<file path="src/rtl/counter_poll_pkg.sv">
// Shared definitions for the counter poll master slice.
// - state_t    : read-master FSM states (IDLE/AR/R/OUT)
// - RESP_*     : AXI read response codes of interest
// - DATA_W     : width of the counter slave's read data bus
package counter_poll_pkg;

    localparam int unsigned DATA_W = 64;

    localparam logic [1:0] RESP_OKAY   = 2'd0;
    localparam logic [1:0] RESP_SLVERR = 2'd2;

    typedef enum logic [1:0] {
        ST_IDLE = 2'd0,
        ST_AR   = 2'd1,
        ST_R    = 2'd2,
        ST_OUT  = 2'd3
    } state_t;

endpackage

</file>
<file path="src/rtl/counter_poll_master_period_tick_gen.sv">
// Periodic trigger source.
// Ports:
//   clk         - clock
//   rst         - synchronous active-high reset
//   period_en   - enables the timer
//   period      - cycles between ticks; 0 disables the timer
//   period_tick - one-cycle pulse every 'period' cycles while enabled
module period_tick_gen (
    input  logic        clk,
    input  logic        rst,
    input  logic        period_en,
    input  logic [31:0] period,
    output logic        period_tick
);

    logic [31:0] cnt;
    logic        active;
    logic        at_end;

    assign active = period_en && (period != '0);
    // '>=' rather than '==' so that shrinking 'period' below the current
    // count reloads immediately instead of running through a 32-bit wrap.
    assign at_end      = (cnt >= (period - 32'd1));
    assign period_tick = active && at_end;

    always_ff @(posedge clk) begin
        if (rst || !active) begin
            cnt <= '0;
        end else if (at_end) begin
            cnt <= '0;
        end else begin
            cnt <= cnt + 32'd1;
        end
    end

endmodule

</file>
<file path="src/rtl/counter_poll_master.sv">
// AXI-lite read master that samples a 64-bit cycle counter slave.
// One read is issued per trigger (software pulse or period timer); each
// result is delivered with the delta from the previous sample on a
// valid/ready stream.
// Ports:
//   m_axi_aclk, m_axi_areset       - clock, synchronous active-high reset
//   trig, period_en, period        - trigger sources
//   m_axi_ar*, m_axi_r*            - AXI-lite read channels to counter slave
//   smp_valid/ready, smp_cnt,
//   smp_delta, smp_first           - sample output stream
//   err_resp, err_timeout          - sticky error flags
//   drop_cnt                       - saturating dropped-trigger count
module counter_poll_master
    import counter_poll_pkg::*;
#(
    parameter logic [11:0] CNT_ADDR = 12'h000,
    parameter int unsigned TIMEOUT  = 1024,
    parameter int unsigned DROP_W   = 16
) (
    input  logic              m_axi_aclk,
    input  logic              m_axi_areset,
    input  logic              trig,
    input  logic              period_en,
    input  logic [31:0]       period,
    output logic              m_axi_arvalid,
    input  logic              m_axi_arready,
    output logic [11:0]       m_axi_araddr,
    output logic [2:0]        m_axi_arprot,
    input  logic              m_axi_rvalid,
    output logic              m_axi_rready,
    input  logic [DATA_W-1:0] m_axi_rdata,
    input  logic [1:0]        m_axi_rresp,
    output logic              smp_valid,
    input  logic              smp_ready,
    output logic [DATA_W-1:0] smp_cnt,
    output logic [DATA_W-1:0] smp_delta,
    output logic              smp_first,
    output logic              err_resp,
    output logic              err_timeout,
    output logic [DROP_W-1:0] drop_cnt
);

    localparam int unsigned WAIT_W = (TIMEOUT < 2) ? 1 : $clog2(TIMEOUT);
    localparam logic [WAIT_W-1:0] WAIT_LAST = WAIT_W'(TIMEOUT - 1);

    state_t              state;
    state_t              state_nxt;
    logic                period_tick;
    logic                tev;
    logic                pending;
    logic                have_prev;
    logic [DATA_W-1:0]   prev;
    logic [WAIT_W-1:0]   wait_cnt;
    logic                out_done;

    period_tick_gen u_period (
        .clk         (m_axi_aclk),
        .rst         (m_axi_areset),
        .period_en   (period_en),
        .period      (period),
        .period_tick (period_tick)
    );

    assign tev          = trig || period_tick;
    assign out_done     = (state == ST_OUT) && smp_ready;
    assign m_axi_araddr = CNT_ADDR;
    assign m_axi_arprot = '0;

    always_ff @(posedge m_axi_aclk) begin
        if (m_axi_areset) begin
            state <= ST_IDLE;
        end else begin
            state <= state_nxt;
        end
    end

    always_comb begin
        state_nxt     = state;
        m_axi_arvalid = 1'b0;
        m_axi_rready  = 1'b0;
        smp_valid     = 1'b0;
        case (state)
            ST_IDLE: begin
                if (tev || pending) state_nxt = ST_AR;
            end
            ST_AR: begin
                m_axi_arvalid = 1'b1;
                if (m_axi_arready) state_nxt = ST_R;
            end
            ST_R: begin
                m_axi_rready = 1'b1;
                if (m_axi_rvalid) state_nxt = ST_OUT;
            end
            ST_OUT: begin
                smp_valid = 1'b1;
                if (smp_ready) state_nxt = (pending || tev) ? ST_AR : ST_IDLE;
            end
            default: state_nxt = ST_IDLE;
        endcase
    end

    // Trigger bookkeeping: one read in flight plus one pending.
    // When OUT hands off while both pending and a new tev exist, one of
    // them launches the next read and the other stays pending.
    always_ff @(posedge m_axi_aclk) begin
        if (m_axi_areset) begin
            pending  <= 1'b0;
            drop_cnt <= '0;
        end else if (state == ST_IDLE) begin
            pending <= 1'b0;
        end else if (out_done) begin
            pending <= pending && tev;
        end else if (tev) begin
            if (!pending) begin
                pending <= 1'b1;
            end else if (drop_cnt != '1) begin
                drop_cnt <= drop_cnt + 1'b1;
            end
        end
    end

    always_ff @(posedge m_axi_aclk) begin
        if (m_axi_areset) begin
            smp_cnt     <= '0;
            smp_delta   <= '0;
            smp_first   <= 1'b0;
            prev        <= '0;
            have_prev   <= 1'b0;
            err_resp    <= 1'b0;
            err_timeout <= 1'b0;
            wait_cnt    <= '0;
        end else begin
            if (state == ST_AR && m_axi_arready) begin
                wait_cnt <= '0;
            end
            if (state == ST_R) begin
                if (m_axi_rvalid) begin
                    smp_cnt   <= m_axi_rdata;
                    smp_delta <= have_prev ? (m_axi_rdata - prev) : '0;
                    smp_first <= !have_prev;
                    prev      <= m_axi_rdata;
                    have_prev <= 1'b1;
                    if (m_axi_rresp != RESP_OKAY) err_resp <= 1'b1;
                end else if (wait_cnt == WAIT_LAST) begin
                    err_timeout <= 1'b1;
                end else begin
                    wait_cnt <= wait_cnt + 1'b1;
                end
            end
        end
    end

endmodule

</file>
<file path="config.mk">
export PLATFORM = ihp-sg13g2
export DESIGN_NAME = counter_poll_master
export DESIGN_NICKNAME = d
export VERILOG_FILES = /design/src/rtl/counter_poll_pkg.sv /design/src/rtl/counter_poll_master_period_tick_gen.sv /design/src/rtl/counter_poll_master.sv
export SDC_FILE = /design/constraint.sdc
export NUM_CORES = 1
export LEC_CHECK = 0
export BUFFER_PORTS_ARGS = -buffer_cell sg13g2_buf_2
export CAP_MARGIN = 20
export CORE_MARGIN = 25
export CORE_UTILIZATION = 62
export DETAILED_ROUTE_END_ITERATION = 6
export PLACE_DENSITY_LB_ADDON = 0.3
export SLEW_MARGIN = 20
export SYNTH_ARGS = -nofsm -noshare
export SYNTH_HDL_FRONTEND = slang
export SYNTH_SLANG_ARGS = --single-unit
export TNS_END_PERCENT = 20
</file>
<file path="constraint.sdc">
create_clock -name m_axi_aclk -period 6.59 [get_ports m_axi_aclk]
set_input_delay 1.318 -clock m_axi_aclk [delete_from_list [all_inputs] [get_ports m_axi_aclk]]
set_output_delay 1.318 -clock m_axi_aclk [all_outputs]
set_load 0.02 [all_outputs]
</file>
==> metrics <==
Starting DRT DRC Count=811; slew margin rel.=between 80% and 90%; Metal4 routed WL=~2000 µm; gr busiest metal=Metal2; Metal2 Use GR=28.51%; register area share after synthesis=38.67%; drt wl/cell=24.14 µm; TritonCTS clock tree=built; DR vias/cell=5.747; Bufs and invs on worst path=3; initial antenna violation count=0; Clk Latency, worst-skew pair=0.38 ns; final setup fails=0; row count=52; CTS resizes=0; setup ws final=2.041 ns; gr ovfl total=0; syn_area_per_cell=13.57 µm²; # H-tree levels=5; endpoints failing hold=0; dpl hpwl=43,050 µm; Clk Tree Root Cell=buf_8; Syn. warnings=1; Core Area=roughly 40,000 µm²; layout cell share with drive strength beyond 1=between 10% and 20%; grt Metal4 use=less than 1%; GPL Wtd Cong=roughly 0.57; Mapped Area=24,450 µm²; Post-DRT Antenna Nets=0; Die X=248.6 µm; CP required=6.83 ns; Min Clock Period, post-route=4.549 ns; Leak Pwr=0.8021 µW; Reg clk slew, reported paths=around 0.030 ns; Metal3 Routed Length=21,950 µm; Syn-to-layout area delta=16.20%; crit path max-delay cell type=nand4_1; number of nets in the layout=about 2.3k; total power=2930 µW; Metal3 Usage GRT=16.44%; Sink Count=about 190; clk_skew=0.006461 ns; drt pass-1 iters=5; clk buf depth=3; num ports=270; family with the most delay on the worst path=simple AND/OR/NAND/NOR gates; Crit Path Category=primary input to register; max-fanout violation count=1; final worst path period share=69.03%; Max FO, Critical Path=8; Initial Util=approximately 63%; placed cells=roughly 2.1k; Yosys reg bits=around 190; total wire length=52,280 µm; vias in the first global route=12.13k; ANT cells=0; RSZ-0062 raised after global routing=false; hold slack=~0.3 ns; Max Slew Vio Count=0; routed length on Metal2=approximately 28,000 µm; critical path arrival=approximately 4.8 ns; HP Class=register to register; Worst-Margin Slew=approximately 0.45 ns; clock buffer count from CTS=49; CP startpoint kind=primary input; IO buf count=254; number of max-cap violations=0; Pwr Density=103.1 nW/µm²; Vias=12.45k; chip height=248.6 µm; Post-route DRC=0; setup TNS=0 ns; failing checks=max-fanout violations; CTS Hold Buffers Added=0; Cells after Synth=between 1.5k and 2k; CP Capture Type=register; status=finished, violations left; GRT Overall Usage=between 10% and 20%; CP Cell Sequence=buf_2 -> or4_1 -> nor4_2 -> nand4_1 -> or3_1 -> nor4_2 -> nand2b_1 -> or3_1 -> nor2_2 -> nand2b_2 -> xor2_1 -> a21o_1 -> nor3_2 -> a21oi_2 -> o21ai_1 -> nor2b_2 -> nand2b_1 -> buf_1 -> buf_1 -> nor2_1 -> xnor2_1 -> nor2_1; synth unique cells=40; fmax=~220 MHz; Place WS=1.649 ns; Final Non-Filler Cells=around 2.2k; Main synth FF type=dfrbpq_1; Post-CTS Setup Inserts=0; global-route wire length before repair=between 80,000 and 90,000 µm; die area=~62,000 µm²; n_taps=0; largest net degree at the start of global routing=17; Max stage delay on crit path=~0.29 ns; peak supply drop=2.186 mV
## sequential cells by signal, indices dropped and copies added (netlist names)
signal,cells
smp_first,1
err_resp,1
have_prev,1
u_period.cnt,32
wait_cnt,10
pending,1
drop_cnt,16
prev,64
smp_delta,64
err_timeout,1
state,2
## kinds of logic after synthesis
family,synth area share (%)
compound gates,15.65
xor+xnor,9.736
buf+inv,9.796
flops,38.67
mux,0.3710
other cells,0.05937
simple gates,25.71
## cells in the mapped netlist, drive strengths merged, types with 11 or more instances
cell type / instances / share of area (%)
a21o: 14 / 0.73
a21oi: 153 / 5.9
a221oi: 25 / 1.5
a22oi: 79 / 3.5
and2: 30 / 1.1
buf: 220 / 7.7
dfrbpq: 193 / 39
inv: 93 / 2.1
nand2: 222 / 6.6
nand2b: 75 / 2.8
nand3: 32 / 1.2
nor2: 200 / 6.1
nor2b: 73 / 2.7
nor3: 39 / 1.6
o21ai: 110 / 4.1
or2: 18 / 0.67
or3: 11 / 0.57
xnor2: 113 / 6.7
xor2: 51 / 3.0
## placed cells by master (no fill, tap or decap), types with 4 or more instances in the layout
cell type,instances
buf_8,33
a22oi_1,79
a21oi_2,8
nor3_1,34
or2_1,18
nand2b_1,73
nand2_1,221
o21ai_1,110
buf_2,254
nand3b_1,10
and3_1,4
nand4_1,10
buf_16,16
buf_1,74
dfrbpq_1,193
tiehi,193
xor2_1,51
nor2b_1,71
nor4_1,7
nor2_2,10
nor3_2,5
nand3_1,32
mux2_1,5
a221oi_1,25
a21o_1,14
xnor2_1,113
tielo,15
a21oi_1,145
or3_1,11
or4_1,4
and2_1,30
inv_1,92
nor2_1,190
## power breakdown
part	switching [µW]	total, µW	internal [µW]
Sequential	11.3	1620	1600
Clock	361	1080	721
Combinational	144	231	86.5
## final cells by class
type / instances / area, µm²
clock inverter: 1 / 5.443
inverter: 93 / 509.8
timing repair buffer: 328 / 2841
fill: 1856 / 10460
clock buffer: 49 / 1504
sequential: 193 / 9455
multi-input combinational: 1294 / 12590
tie: 208 / 1510
## worst paths after layout
path	startpoint	end	slack (ns)	depth (start not counted)
worst max-delay path	period[0]	drop_cnt[1]	2.04	22
worst min-delay path	smp_delta[63]	smp_delta[63]	0.30	2
worst max register to register	prev[0]	smp_delta[63]	2.87	20
worst min register to register	smp_delta[63]	smp_delta[63]	0.30	2
## routing by layer
layer	part of all wire (%)	up-vias
Metal1	-	6523
Metal2	54	5558
Metal3	42	364
Metal4	3.8	2
Metal5	0.0038	-
## per-stage QoR
step / util [%] / cell area [µm²]
2_1_floorplan: - / 25950
6_report: 73.10 / 28410
3_3_place_gp: 69.21 / 26900
4_1_cts: 73.10 / 28410
3_5_place_dp: 69.21 / 26900
5_1_grt: 73.10 / 28410
## worst register-to-register path: stages (launching register included)
cell and delay, ns:
dfrbpq_1 0.21, nor2b_2 0.15, a221oi_1 0.13, o21ai_1 0.20
a21o_1 0.21, a221oi_1 0.21, a221oi_1 0.29, o21ai_1 0.24
a221oi_1 0.23, a21oi_2 0.11, a221oi_1 0.38, a221oi_1 0.21
or3_1 0.25, a221oi_1 0.22, o21ai_1 0.10, nand2_1 0.06
a21oi_2 0.09, nor2_1 0.09, a21oi_2 0.04, xnor2_1 0.10
o21ai_1 0.08
(Power assumes the default switching activity.)
